[config.mk]
export PLATFORM = asap7
export DESIGN_NAME = mem_slave_ctrl
export DESIGN_NICKNAME = d
export VERILOG_FILES = /design/src/rtl/mem_pkg.sv /design/src/rtl/mem_array.sv /design/src/rtl/mem_slave_ctrl.sv
export SDC_FILE = /design/constraint.sdc
export NUM_CORES = 1
export LEC_CHECK = 0
export ABC_AREA = 1
export BUFFER_PORTS_ARGS = -buffer_cell BUFx3_ASAP7_75t_R
export CAP_MARGIN = 15
export CORE_ASPECT_RATIO = 2
export CORE_MARGIN = 1
export CORE_UTILIZATION = 62
export CORNER = BC
export CTS_CLUSTER_DIAMETER = 5
export DETAILED_ROUTE_END_ITERATION = 16
export PLACE_DENSITY = 0.81
export SLEW_MARGIN = 20
export SYNTH_ARGS = -nofsm -noshare
export SYNTH_HDL_FRONTEND = slang
export SYNTH_SLANG_ARGS = --single-unit
[constraint.sdc]
# times in ps, capacitances in fF
create_clock -name clk -period 230 [get_ports clk]
set_input_delay 11.5 -clock clk [delete_from_list [all_inputs] [get_ports clk]]
set_output_delay 11.5 -clock clk [all_outputs]
set_load 1 [all_outputs]
[src/rtl/mem_pkg.sv]
// Shared types for the memory target: FSM states, default widths and the
// latched request record.
package mem_pkg;

    localparam int DEF_WIDTH      = 8;
    localparam int DEF_ADDR_WIDTH = 4;

    typedef enum logic [1:0] {
        IDLE = 2'd0,
        WAIT = 2'd1,
        RESP = 2'd2
    } state_t;

    // Sized by the package defaults; keep them in step with any parameter override.
    typedef struct packed {
        logic                      wr_rd;
        logic [DEF_ADDR_WIDTH-1:0] addr;
        logic [DEF_WIDTH-1:0]      wdata;
    } cmd_t;

endpackage

[src/rtl/mem_array.sv]
// DEPTH x WIDTH storage with one synchronous write port and one registered
// read port; the whole array and the read register clear on reset.
module mem_array #(
    parameter int WIDTH      = 8,
    parameter int ADDR_WIDTH = 4
) (
    input  logic                  clk_i,
    input  logic                  rst_n_i,
    input  logic                  we_i,
    input  logic [ADDR_WIDTH-1:0] waddr_i,
    input  logic [WIDTH-1:0]      wdata_i,
    input  logic                  re_i,
    input  logic [ADDR_WIDTH-1:0] raddr_i,
    output logic [WIDTH-1:0]      rdata_o
);

    localparam int DEPTH = 2 ** ADDR_WIDTH;

    logic [WIDTH-1:0] mem_q [DEPTH];
    logic [WIDTH-1:0] rdata_q;

    // rdata_q only moves on a read strobe, so it holds between reads.
    always_ff @(posedge clk_i or negedge rst_n_i) begin
        if (!rst_n_i) begin
            for (int i = 0; i < DEPTH; i++) begin
                mem_q[i] <= '0;
            end
            rdata_q <= '0;
        end else begin
            if (we_i) begin
                mem_q[waddr_i] <= wdata_i;
            end
            if (re_i) begin
                rdata_q <= mem_q[raddr_i];
            end
        end
    end

    assign rdata_o = rdata_q;

endmodule

[src/rtl/mem_slave_ctrl.sv]
// Memory target: accepts one valid/ready request at a time, waits WAIT_STATES
// cycles, then completes with a one-cycle ready pulse (plus rdata for reads).
module mem_slave_ctrl
    import mem_pkg::*;
#(
    parameter int WIDTH       = DEF_WIDTH,
    parameter int ADDR_WIDTH  = DEF_ADDR_WIDTH,
    parameter int WAIT_STATES = 2
) (
    input  logic                  clk,
    input  logic                  rst,
    input  logic                  valid,
    input  logic                  wr_rd,
    input  logic [ADDR_WIDTH-1:0] addr,
    input  logic [WIDTH-1:0]      wdata,
    output logic                  ready,
    output logic [WIDTH-1:0]      rdata,
    output logic [1:0]            state_o
);

    // Handshake: the master holds valid with a stable command until it samples
    // ready high; valid dropping before completion aborts the request, and the
    // RESP cycle ignores valid so every completion is followed by one bubble.

    state_t     state_q, state_d;
    logic [3:0] cnt_q, cnt_d;
    cmd_t       cmd_q, cmd_d;
    logic       ready_q, ready_d;
    logic       mem_we, mem_re;

    always_ff @(posedge clk or negedge rst) begin
        if (!rst) begin
            state_q <= IDLE;
            cnt_q   <= '0;
            cmd_q   <= '0;
            ready_q <= 1'b0;
        end else begin
            state_q <= state_d;
            cnt_q   <= cnt_d;
            cmd_q   <= cmd_d;
            ready_q <= ready_d;
        end
    end

    always_comb begin
        state_d = state_q;
        cnt_d   = cnt_q;
        cmd_d   = cmd_q;
        ready_d = 1'b0;
        mem_we  = 1'b0;
        mem_re  = 1'b0;
        case (state_q)
            IDLE: begin
                if (valid) begin
                    cmd_d.wr_rd = wr_rd;
                    cmd_d.addr  = addr;
                    cmd_d.wdata = wdata;
                    cnt_d       = 4'(WAIT_STATES);
                    state_d     = WAIT;
                end
            end
            WAIT: begin
                if (!valid) begin
                    state_d = IDLE;
                end else if (cnt_q == 4'd0) begin
                    state_d = RESP;
                    ready_d = 1'b1;
                    mem_we  = cmd_q.wr_rd;
                    mem_re  = !cmd_q.wr_rd;
                end else begin
                    cnt_d = cnt_q - 4'd1;
                end
            end
            RESP: begin
                state_d = IDLE;
            end
            default: begin
                state_d = IDLE;
            end
        endcase
    end

    mem_array #(
        .WIDTH      (WIDTH),
        .ADDR_WIDTH (ADDR_WIDTH)
    ) u_mem_array (
        .clk_i   (clk),
        .rst_n_i (rst),
        .we_i    (mem_we),
        .waddr_i (cmd_q.addr),
        .wdata_i (cmd_q.wdata),
        .re_i    (mem_re),
        .raddr_i (cmd_q.addr),
        .rdata_o (rdata)
    );

    assign ready   = ready_q;
    assign state_o = state_q;

endmodule

======== Word-level counts from Yosys, hierarchy flattened ========
Index checks and enable logic that the tools add are counted.
word-level totals
  flip-flop bits (word level) ............. 156
  input port bits ......................... 16
  word-level logic and storage cells ...... 63
cells by class
  add/subtract/negate cells ............... 1
  reduce and logical (&&, ||, !) cells .... 8
  multiplexer cells ....................... 23
  eq/ne operators ......................... 5
  magnitude comparators ................... 2
  bitwise operators ....................... 1
operators with widths
  operator               count
  $bwmux W128            1
  $bmux W8 S4            1
  $demux W8 S4           1
  $mux W8                3
  $mux W4                3
  $mux W1                9
  $pmux W4 S2            1
  $mux W2                3
  $ne A2 B2 Y1 const B   3
  $ge A5 B5 Y1 const B   1
  $lt A5 B1 Y1 const B   1
  $not A4 Y5             1
  $logic_not A4 Y1       1
  $pmux W2 S2            1
  $reduce_and A2 Y1      2
  $reduce_and A4 Y1      1
  $sub A4 B1 Y4 const B  1
  $ne A3 B3 Y1 const B   1
  $eq A2 B1 Y1 const B   1
  $logic_not A2 Y1       1
  $reduce_bool A2 Y1     1
  $logic_and A1 B1 Y1    1
  $logic_not A1 Y1       1

======== Longest topological paths before layout ========
Gate-level depths: netlist of the first run.
  depth in word-level cells ............... 6
  gate-level depth with buffers ........... 9
  gate-level depth less buffers ........... 8

======== Cells and area by module ========
A second synthesis of the first run with hierarchy kept.
second synthesis, totals
  cell total of the unflattened synthesis .. 917
  area total of the unflattened synthesis .. 127.123 um2
by module, submodules not included
  module          seq. area each (um2)  cells each  instances  area an instance (um2)
  mem_array       51.555                815         1          112.543
  mem_slave_ctrl  7.582                 102         1          14.580

======== Least setup slack after synthesis of the first run ========
No wires, ideal clock.
  path type ............................... flip-flop to flip-flop
  start ................................... reg cnt_q[0]
  end ..................................... reg u_mem_array.mem_q[72] in the netlist's numbering
  library setup time ...................... 15.4 ps
  path slack .............................. 27.8 ps
  cell stages (with the launch flop) ...... 9
  arrival ................................. 186.8 ps
  cells stage by stage .................... DFFASRHQNx1 -> NAND2x2 -> NOR2x2 -> NAND2x2 -> NOR2x2 -> NAND2x2 -> BUFx6f -> OAI21x1 -> OAI21x1
on the way
  cells in the longest elaborated chain, start to end .. 4
RTL lines
  item                             line                  text
  from (decl)                      mem_slave_ctrl.sv:26  logic [3:0] cnt_q, cnt_d;
  from (signal assigned)           mem_slave_ctrl.sv:39  cnt_q <= cnt_d;
  $logic_not A4 Y1                 mem_slave_ctrl.sv:65  end else if (cnt_q == 4'd0) begin
  $mux W1                          mem_slave_ctrl.sv:65
  $mux W1                          mem_slave_ctrl.sv:63  if (!valid) begin
  $mux W1                          mem_slave_ctrl.sv:52  case (state_q)
  to (signal, indexed assignment)  mem_array.sv:31       mem_q[waddr_i] <= wdata_i;
  to (decl)                        mem_array.sv:19       logic [WIDTH-1:0] mem_q [DEPTH];
Every way passes these cells.
A chain may end at the register's enable or synchronous reset.

======== Final worst setup path of the first run ========
  start ................................... reg state_q[1] (netlist: state_o[1])
  end ..................................... reg u_mem_array.mem_q[65] in the netlist's numbering
on the way
  cells in the longest elaborated chain, start to end .. 2
RTL lines
  item                    line                  text
  from (decl)             mem_slave_ctrl.sv:25  state_t state_q, state_d;
  from (signal assigned)  mem_slave_ctrl.sv:38  state_q <= state_d;
  $eq A2 B1 Y1            mem_slave_ctrl.sv:52
  $mux W1                 mem_slave_ctrl.sv:52
Every way passes these cells.

==> metrics.txt, run 1 <==
cell count after synthesis=roughly 940; M3 WL=1720 microns; Chip Height=22.8 microns; Slew HR=0.602; post-synthesis sequential area ratio=0.442; Starting Density=0.632; Area growth, synth to finish=17.3%; antenna fix cells=0; port buffer count=26; area leader, netlist=DFFASRHQNx1; wire per inst=2.13 microns; Pleak=75.6 nW; M2 WL=795 microns; grt ovf=0; Pre-antenna DRT Iters=4; # H-tree levels=4; commonest non-fill, non-tap cell in the layout=OAI21x1; root buf cell=BUFx4; CTS tree=built; Final min period=220 ps; antenna-violating nets left=0; launch point of the worst reg-to-reg path=state_o[1]; worst hold start=wdata[7]; Slew @ Worst Pin=approximately 130 ps; commonest non-fill, non-tap cells in the layout=OAI21x1 (304), DFFASRHQNx1 (156), TIEHIx1 (156), INVx1 (153), NOR2x1 (105); Worst Reg-to-Reg Cells=8; Clk Latency, worst-skew pair=between 60 and 70 ps; power per standard cell area=30,200 nW/um^2; Worst Path Required=roughly 280 ps; minimum setup slack among reg-to-reg paths=10 ps; Period Utilization, post-route=0.958; HP Class=input pin to flop; Total Routed Length=2870 microns; HPWL Detailed=between 2000 and 2500 microns; initial DRC count=between 150 and 200; row count=76; Mapped Area=134 sq um; #FFs+latches synth=156; drt via density=6.83; Multi-input gate area=61.9 sq um; largest net degree at the start of global routing=42; first-pass GRT wire length=4530 microns; setup violators final=0; Placed Instance Area=approximately 150 sq um; post-synth cell types=26; CTS Buf Count=17; VDD IR max=roughly 14,000 uV; startpoint type of the worst setup path=flop; Min Hold Slack=5.07 ps; CP arrival=268 ps; vias after detailed routing=9,187; Die W=~12 microns; total die area=between 200 and 300 sq um; Hold Crit Endpoint=cmd_q[7]; CTS clock-pin slew for the worst setup and hold paths=12 ps; Sink Count=156; GRT Total Usage=0.132; CP startpoint=state_o[1]; fmax=approximately 4500 MHz; clock buffer depth=2; clock skew=6.87 ps; post_cts resized=0; number of fillers in the final layout=1,077; status=complete, no violations; top post-synthesis cells by area=DFFASRHQNx1 (44%), OAI21x1 (27%), NOR2x1 (6.9%); worst hold stages=6; share of layout cells above drive strength 1=0.189; Ys Warns=1; drt drc=0; vias in the first global route=8,653; crit end category=flop; mean post-synth cell area=0.143 sq um; Register Area=a little under 60 sq um; Setup TNS Final=0 ps; Final Wtd Congestion=0.576; share of Yosys cell area claimed by the top area cell type=0.442; CP Max Fanout=13; Final Hold Fails=0; I/O pin count=27; routed wl M4=around 270 microns; core area=212 sq um; reg2reg end=u_mem_array.mem_q[65]; Post-layout nets=1,198; Pwr Total=4.73 mW; max-cap violation count=0; final instance area=157 sq um; Slew Viols, Final=0; CP Class=flop to flop; RSZ-0062 raised after global routing=false
==> worst max-delay path: stages (launching register included) <==
cell and delay [ps]:
DFFASRHQNx1 50, NAND2x2 18, NOR2x1 16, NAND2x2 17, NOR2x2 20, NAND2x2 26
BUFx3 31, OAI21x1 12, OAI21x1 7
==> repair_timing <==
item | in CTS | in global routing
hold endpoints to repair | 57 | 2
setup buffers | 0 | 0
setup endpoints to repair | 0 | 0
hold buffers | 60 | 1
==> through the flow <==
step,worst slack (ps),utilization,instances
6_report,9.76,0.741,1346
5_1_grt,6.81,0.741,1346
4_1_cts,16.4,0.740,1345
3_5_place_dp,18.4,0.694,1254
3_3_place_gp,20.6,0.694,1254
2_1_floorplan,27.8,-,1090
==> power breakdown <==
| part | total [mW] | switching [mW] | internal, mW |
|---|---|---|---|
| Combinational | 2.22 | 1.54 | 0.684 |
| Clock | 1.01 | 0.390 | 0.621 |
| Sequential | 1.50 | 0.230 | 1.27 |
==> worst max-delay path by stage <==
stage,end,cells past startpoint
detailed placement,u_mem_array.mem_q[67],8
global placement,u_mem_array.mem_q[42],6
finish,u_mem_array.mem_q[65],8
global route,u_mem_array.mem_q[41],6
CTS,u_mem_array.mem_q[65],8
floorplan,u_mem_array.mem_q[72],8
==> synthesized netlist by cell type, drive strengths merged <==
cell,count
INV,159
AOI22,16
AND2,11
BUF,64
NOR3,8
AO21,2
DFFASRHQN,156
TIEHI,1
OA211,1
NOR2,107
AO22,1
OA21,14
AOI21,41
OAI21,304
OR2,1
NAND2,49
==> cell families (layout without fill, tap and decap cells) <==
logic type | count (synthesis) | after routing | synth area share
buffers and inverters | 223 | 327 | 0.0946
AND/OR/NAND/NOR | 176 | 176 | 0.130
flip-flops | 156 | 156 | 0.442
AO/OA/AOI/OAI | 379 | 379 | 0.332
other | 1 | 156 | 0.000327
==> sequential cells by signal, summed over array words and instances, names as in the netlist <==
name / count
cmd_q: 13
u_mem_array.rdata_o: 8
ready: 1
cnt_q: 4
state_o: 2
u_mem_array.mem_q: 128
==> layout make-up <==
type / count / share of cell area
Inverter: 159 / 0.0458
Sequential cell: 156 / 0.377
Clock inverter: 3 / 0.00158
Tie cell: 156 / 0.0435
Clock buffer: 28 / 0.0329
Timing Repair Buffer: 137 / 0.0760
Tap cell: 152 / 0.0283
Multi-Input combinational cell: 555 / 0.395
==> metal layers <==
layer / up-vias / GRT usage / part of all wire
M1: 3334 / - / -
M2: 5208 / 0.251 / 0.28
M3: 596 / 0.318 / 0.60
M4: 49 / 0.0279 / 0.095
M5: 0 / 0.0349 / 0.028
M6: 0 / 0 / 0
M7: - / 0 / 0
Note: power is estimated with default switching activity, not from simulation.
==> run 2: changes to the inputs <==
Settings changed: CORE_UTILIZATION 62 to 63, PLACE_DENSITY 0.81 to 0.83.
==> metrics.txt, run 2 (synthesized netlist as in run 1, its figures left out) <==
vias after detailed routing=9,165 (-0.24%); Pwr Total=4.68 mW (-1.2%); Pre-antenna DRT Iters=4 (unchanged); final worst slack=4.32 ps (-5.44 ps); grt ovf=0 (unchanged); Setup TNS Final=0 ps (unchanged); clock buffer depth=2 (unchanged); sequential group share of total power=0.322 (+0.006); Placed Instance Area=147 sq um (-0.12%); largest register by flop count=u_mem_array.mem_q; Final Hold Fails=0 (unchanged); core area=211 sq um (-0.52%); power per standard cell area=30,000 nW/um^2 (-0.79%); Slew HR=0.544 (-0.0580); HP Class=input pin to asynchronous set/reset pin; Worst Path Required=278 ps (about the same); drt drc=0 (unchanged); final instance area=156 sq um (-0.37%); Starting Density=0.635 (+0.00332); largest net degree at the start of global routing=40 (-4.8%); M3 Use GR=0.298 (-0.0199); Total Routed Length=2790 microns (-2.9%); CTS Buf Count=17 (unchanged); internal power=2.49 mW (-3.1%); commonest non-fill, non-tap cell in the layout=OAI21x1; CP Class=flop to flop; initial DRC count=122 (-23%); startpoint type of the worst setup path=flop; drt via density=6.83 (+0.13%); CTS tree=built; crit end category=flop; M4 usage=0.0254 (-0.00244); post_cts resized=0 (unchanged); wire per inst=2.08 microns (-2.6%); CP arrival=274 ps (+6 ps); Slew @ Worst Pin=146 ps (+18.6 ps); Clock power frac=0.202 (-0.012); setup violators final=0 (unchanged); Layout Utilization=0.742 (+0.00113); max reg flops=128 (unchanged); Sink Count=156 (unchanged); Switch Pwr=2.19 mW (+1.1%); Clk Latency, worst-skew pair=66 ps (about the same); fmax=4430 MHz (-2.4%); GR peak layer=M3; Slew Viols, Final=0 (unchanged); antenna-violating nets left=0 (unchanged); max-cap violation count=0 (unchanged); Chip Height=22.6 microns (-0.73%); Area growth, synth to finish=16.8%; RSZ-0062 raised after global routing=false; total die area=278 sq um (-1.4%); I/O pin count=27 (unchanged); clock skew=5.51 ps (-1.36 ps); root buf cell=BUFx4; combinational fraction of design power=0.476 (+0.006); HPWL Detailed=1910 microns (-5.1%); port buffer count=26 (unchanged); M2 Resource Use GR=0.270 (+0.0186); VDD IR max=12,700 uV (-7.6%); Place WS=15.9 ps (-2.50 ps); Period Utilization, post-route=0.981 (+0.0237); Die W=12.3 microns (-0.67%); first-pass GRT wire length=4470 microns (-1.2%); CTS clock-pin slew for the worst setup and hold paths=12 ps (about the same); Sw Share=0.467 (+0.0105); CP Max Fanout=32 (+19); GRT Total Usage=0.129 (-0.00210); Final Wtd Congestion=0.591 (+2.6%); # H-tree levels=4 (unchanged); share of layout cells above drive strength 1=0.186 (-0.00341); Post-layout nets=1,192 (-0.50%); Pleak=74.6 nW (-1.3%); row count=76 (unchanged); status=complete, no violations; commonest non-fill, non-tap cells in the layout=OAI21x1 (304), DFFASRHQNx1 (156), TIEHIx1 (156), INVx1 (153), NOR2x1 (105); antenna fix cells=0 (unchanged); vias in the first global route=8,578 (-0.87%); Final min period=226 ps (+5.44 ps)
-- run 2: area by class of cell --
class,instances,area (sq um)
well taps,152,4.43
flip-flops and latches,156,59.1
multi-input cells,555,61.9
clock inverters,8,0.700
clock buffers,24,4.30
inverters,159,7.17
fillers,967,54.4
repair buffers,131,11.7
tie cells,156,6.82
-- run 2: power by group through the flow --
stage / combinational (mW) / sequential (mW) / clock (mW)
detailed placement: 2.15 / 1.52 / 0
finish: 2.23 / 1.50 / 0.946
floorplan: 1.87 / 1.47 / 0
global placement: 2.12 / 1.52 / 0
CTS: 2.21 / 1.50 / 0.944
global route: 2.32 / 1.52 / 0.979
-- run 2: what timing repair did --
action                                 in CTS  in global routing
setup buffers                               0                  0
endpoints found under the hold margin      66                  0
hold buffers                               61                  0
-- run 2: worst paths after layout --
path	start	endpoint	slack [ps]	depth (start not counted)
max in group asynchronous	rst	u_mem_array.mem_q[42]	167	5
min	rst	u_mem_array.mem_q[122]	3	5
max	cnt_q[0]	u_mem_array.mem_q[48]	4	8
max reg2reg	cnt_q[0]	u_mem_array.mem_q[48]	4	8
min in group clk	addr[1]	cmd_q[9]	8	6
min reg2reg	u_mem_array.mem_q[34]	u_mem_array.mem_q[34]	47	3
-- run 2: layer usage --
metal	vias to the layer above	wire (microns)	part of all wire
M7	-	0	0
M6	0	0	0
M5	0	63	0.023
M4	52	258	0.093
M3	555	1620	0.58
M2	5235	843	0.30
M1	3323	-	-
-- run 2: worst max-delay path, stage by stage (launching register included) --
cell         delay, ps
DFFASRHQNx1         49
NAND2x2             20
NOR2x2              15
NAND2x2             14
NOR2x2              20
NAND2x2             19
BUFx6f              23
OAI21x1             16
OAI21x1              8
-- run 2: stage by stage --
stage | hold WS, ps | instances
finish | 2.61 | 1341
detailed placement | 27.1 | 1248
CTS | 3.04 | 1341
global route | 0.209 | 1341
global placement | 27.1 | 1248
floorplan | -5.40 | 1090
==> run 3: changes to the inputs <==
Clock period 230 ps to 210 ps, I/O delays scaled along.
==> metrics.txt, run 3 (synthesized netlist as in run 1, its figures left out) <==
status=complete, but fails checks; failing checks=setup timing; final worst slack=-0.600 ps (-4.92 ps); Worst Path Required=266 ps (-12 ps); HP Class=input pin to asynchronous set/reset pin; Clk Latency, worst-skew pair=64 ps (-2 ps); M2 WL=829 microns (-1.7%); drt drc=0 (unchanged); Starting Density=0.635 (unchanged); sequential group share of total power=0.320 (-0.002); launch point of the worst reg-to-reg path=cnt_q[1]; Post-layout nets=1,213 (+1.8%); clock buffer depth=2 (unchanged); Chip Height=22.6 microns (unchanged); Worst Reg-to-Reg Cells=9 (+1); largest net degree at the start of global routing=34 (-15%); I/O pin count=27 (unchanged); CP Max Fanout=8 (-75%); M3 WL=1620 microns (-0.25%); drt via density=6.78 (-0.82%); CTS clock-pin slew for the worst setup and hold paths=12 ps (about the same); CTS Buf Count=17 (unchanged); reg2reg end=u_mem_array.mem_q[90]; Multi-input gate area=61.9 sq um (about the same); Die W=12.3 microns (unchanged); internal power=2.83 mW (+13%); Placed Instance Area=147 sq um (+0.50%); antenna fix cells=0 (unchanged); routed wl M4=318 microns (+23%); startpoint type of the worst setup path=flop; wire per inst=2.08 microns (about the same); row count=76 (unchanged); vias in the first global route=8,393 (-2.2%); max-cap violation count=0 (unchanged); Post-Layout Cell Count=1,360 (+1.4%); largest register by flop count=u_mem_array.mem_q; clock skew=4.33 ps (-1.18 ps); core area=211 sq um (unchanged); Post-Place Cells=1,255 (+0.56%); grt ovf=0 (unchanged); Clock power frac=0.203 (about the same); VDD IR max=13,900 uV (+9.8%); Register Area=59.1 sq um (unchanged); # H-tree levels=4 (unchanged); Setup TNS Final=-0.600 ps (-0.600 ps); fmax=4750 MHz (+7.2%); Slew @ Worst Pin=98.7 ps (-47.2 ps); initial DRC count=107 (-12%); crit end category=flop; root buf cell=BUFx4; CTS tree=built; first-pass GRT wire length=4350 microns (-2.7%); minimum setup slack among reg-to-reg paths=-0.6 ps (-5 ps); GRT Total Usage=0.125 (-0.00395); Final Hold Fails=0 (unchanged); Sink Count=156 (unchanged); max reg flops=128 (unchanged); CP Class=flop to flop; setup violators final=1 (+1); commonest non-fill, non-tap cells in the layout=OAI21x1 (304), DFFASRHQNx1 (156), TIEHIx1 (156), INVx1 (153), NOR2x1 (104); Sw Share=0.456 (-0.0114); Pleak=79.6 nW (+6.8%); HPWL Detailed=1910 microns (+0.24%); antenna-violating nets left=0 (unchanged); Min Hold Slack=1.36 ps (-1.25 ps); commonest non-fill, non-tap cell in the layout=OAI21x1; Slew HR=0.691 (+0.148); Pre-antenna DRT Iters=6 (+2); Area growth, synth to finish=19.0%; port buffer count=26 (unchanged); Switch Pwr=2.37 mW (+8.4%); share of layout cells above drive strength 1=0.200 (+0.0136); RSZ-0062 raised after global routing=true; Final min period=211 ps (-15.1 ps); final instance area=159 sq um (+1.9%); Final Wtd Congestion=0.573 (-3.1%); number of fillers in the final layout=954 (-1.3%); power per standard cell area=32,700 nW/um^2 (+9.0%); Total Routed Length=2830 microns (+1.3%); Slew Viols, Final=0 (unchanged); Layout Utilization=0.756 (+0.0140); combinational fraction of design power=0.478 (+0.002); vias after detailed routing=9,219 (+0.59%); Period Utilization, post-route=1.00 (+0.0217); total die area=278 sq um (unchanged); CP arrival=267 ps (-7 ps)
==> run 3: cell count changes in the layout (fill, tap and decap cells not counted), sizes merged <==
cell  change
INV       -4
BUF      +23
==> run 3: power groups by stage <==
| stage | clock, mW | sequential, mW | combinational [mW] |
|---|---|---|---|
| after CTS | 1.06 | 1.66 | 2.44 |
| final | 1.05 | 1.66 | 2.48 |
| after global placement | 0 | 1.67 | 2.34 |
| after floorplan | 0 | 1.61 | 2.04 |
| after global routing | 1.09 | 1.68 | 2.58 |
| after detailed placement | 0 | 1.68 | 2.37 |
==> run 3: worst max-delay path, stage by stage (launching register included) <==
cell and delay (ps):
DFFASRHQNx1 49, NAND2x2 17, NOR2x2 13, NAND2x2 14, NOR2x2 17, NAND2x2 27
BUFx6f 19, INVx8 7, NAND2x2 20, OAI21x1 10
==> run 3: layout make-up <==
| type | count | area share |
|---|---|---|
| Clock buffer | 26 | 0.0302 |
| Clock inverter | 4 | 0.00202 |
| Inverter | 159 | 0.0454 |
| Multi-Input combinational cell | 555 | 0.389 |
| Sequential cell | 156 | 0.372 |
| Tap cell | 152 | 0.0279 |
| Tie cell | 156 | 0.0429 |
| Timing Repair Buffer | 152 | 0.0908 |
==> run 3: what timing repair did <==
item / 4_1_cts / 5_1_grt
endpoints found under the hold margin: 128 / 0
endpoints found under the setup margin: 0 / 67
hold buffers: 59 / 0
gates resized for setup: 0 / 12
setup buffers: 0 / 13
==> run 3: worst max-delay path by stage <==
stage          startpoint                    end  slack [ps]  cells past startpoint
2_1_floorplan    cnt_q[0]  u_mem_array.mem_q[72]           8                      8
5_1_grt          cnt_q[1]  u_mem_array.mem_q[85]          -4                      9
6_report         cnt_q[1]  u_mem_array.mem_q[90]        -0.6                      9
3_5_place_dp   state_o[1]  u_mem_array.mem_q[84]           2                      8
4_1_cts        state_o[1]  u_mem_array.mem_q[81]         0.7                      8
3_3_place_gp   state_o[1]  u_mem_array.mem_q[68]           5                      8
==> run 3: through the flow <==
step	power, mW	worst slack, ps
after floorplan	3.66	7.76
after global placement	4.01	4.90
after detailed placement	4.05	2.16
after CTS	5.15	0.675
after global routing	5.35	-3.96
final	5.20	-0.600
==> run 3: routing by layer <==
layer	GRT usage	up-vias	part of all wire
M7	0	-	0
M6	0	0	0
M5	0.0305	0	0.021
M4	0.0274	54	0.11
M3	0.286	656	0.57
M2	0.263	5146	0.29
M1	-	3363	-
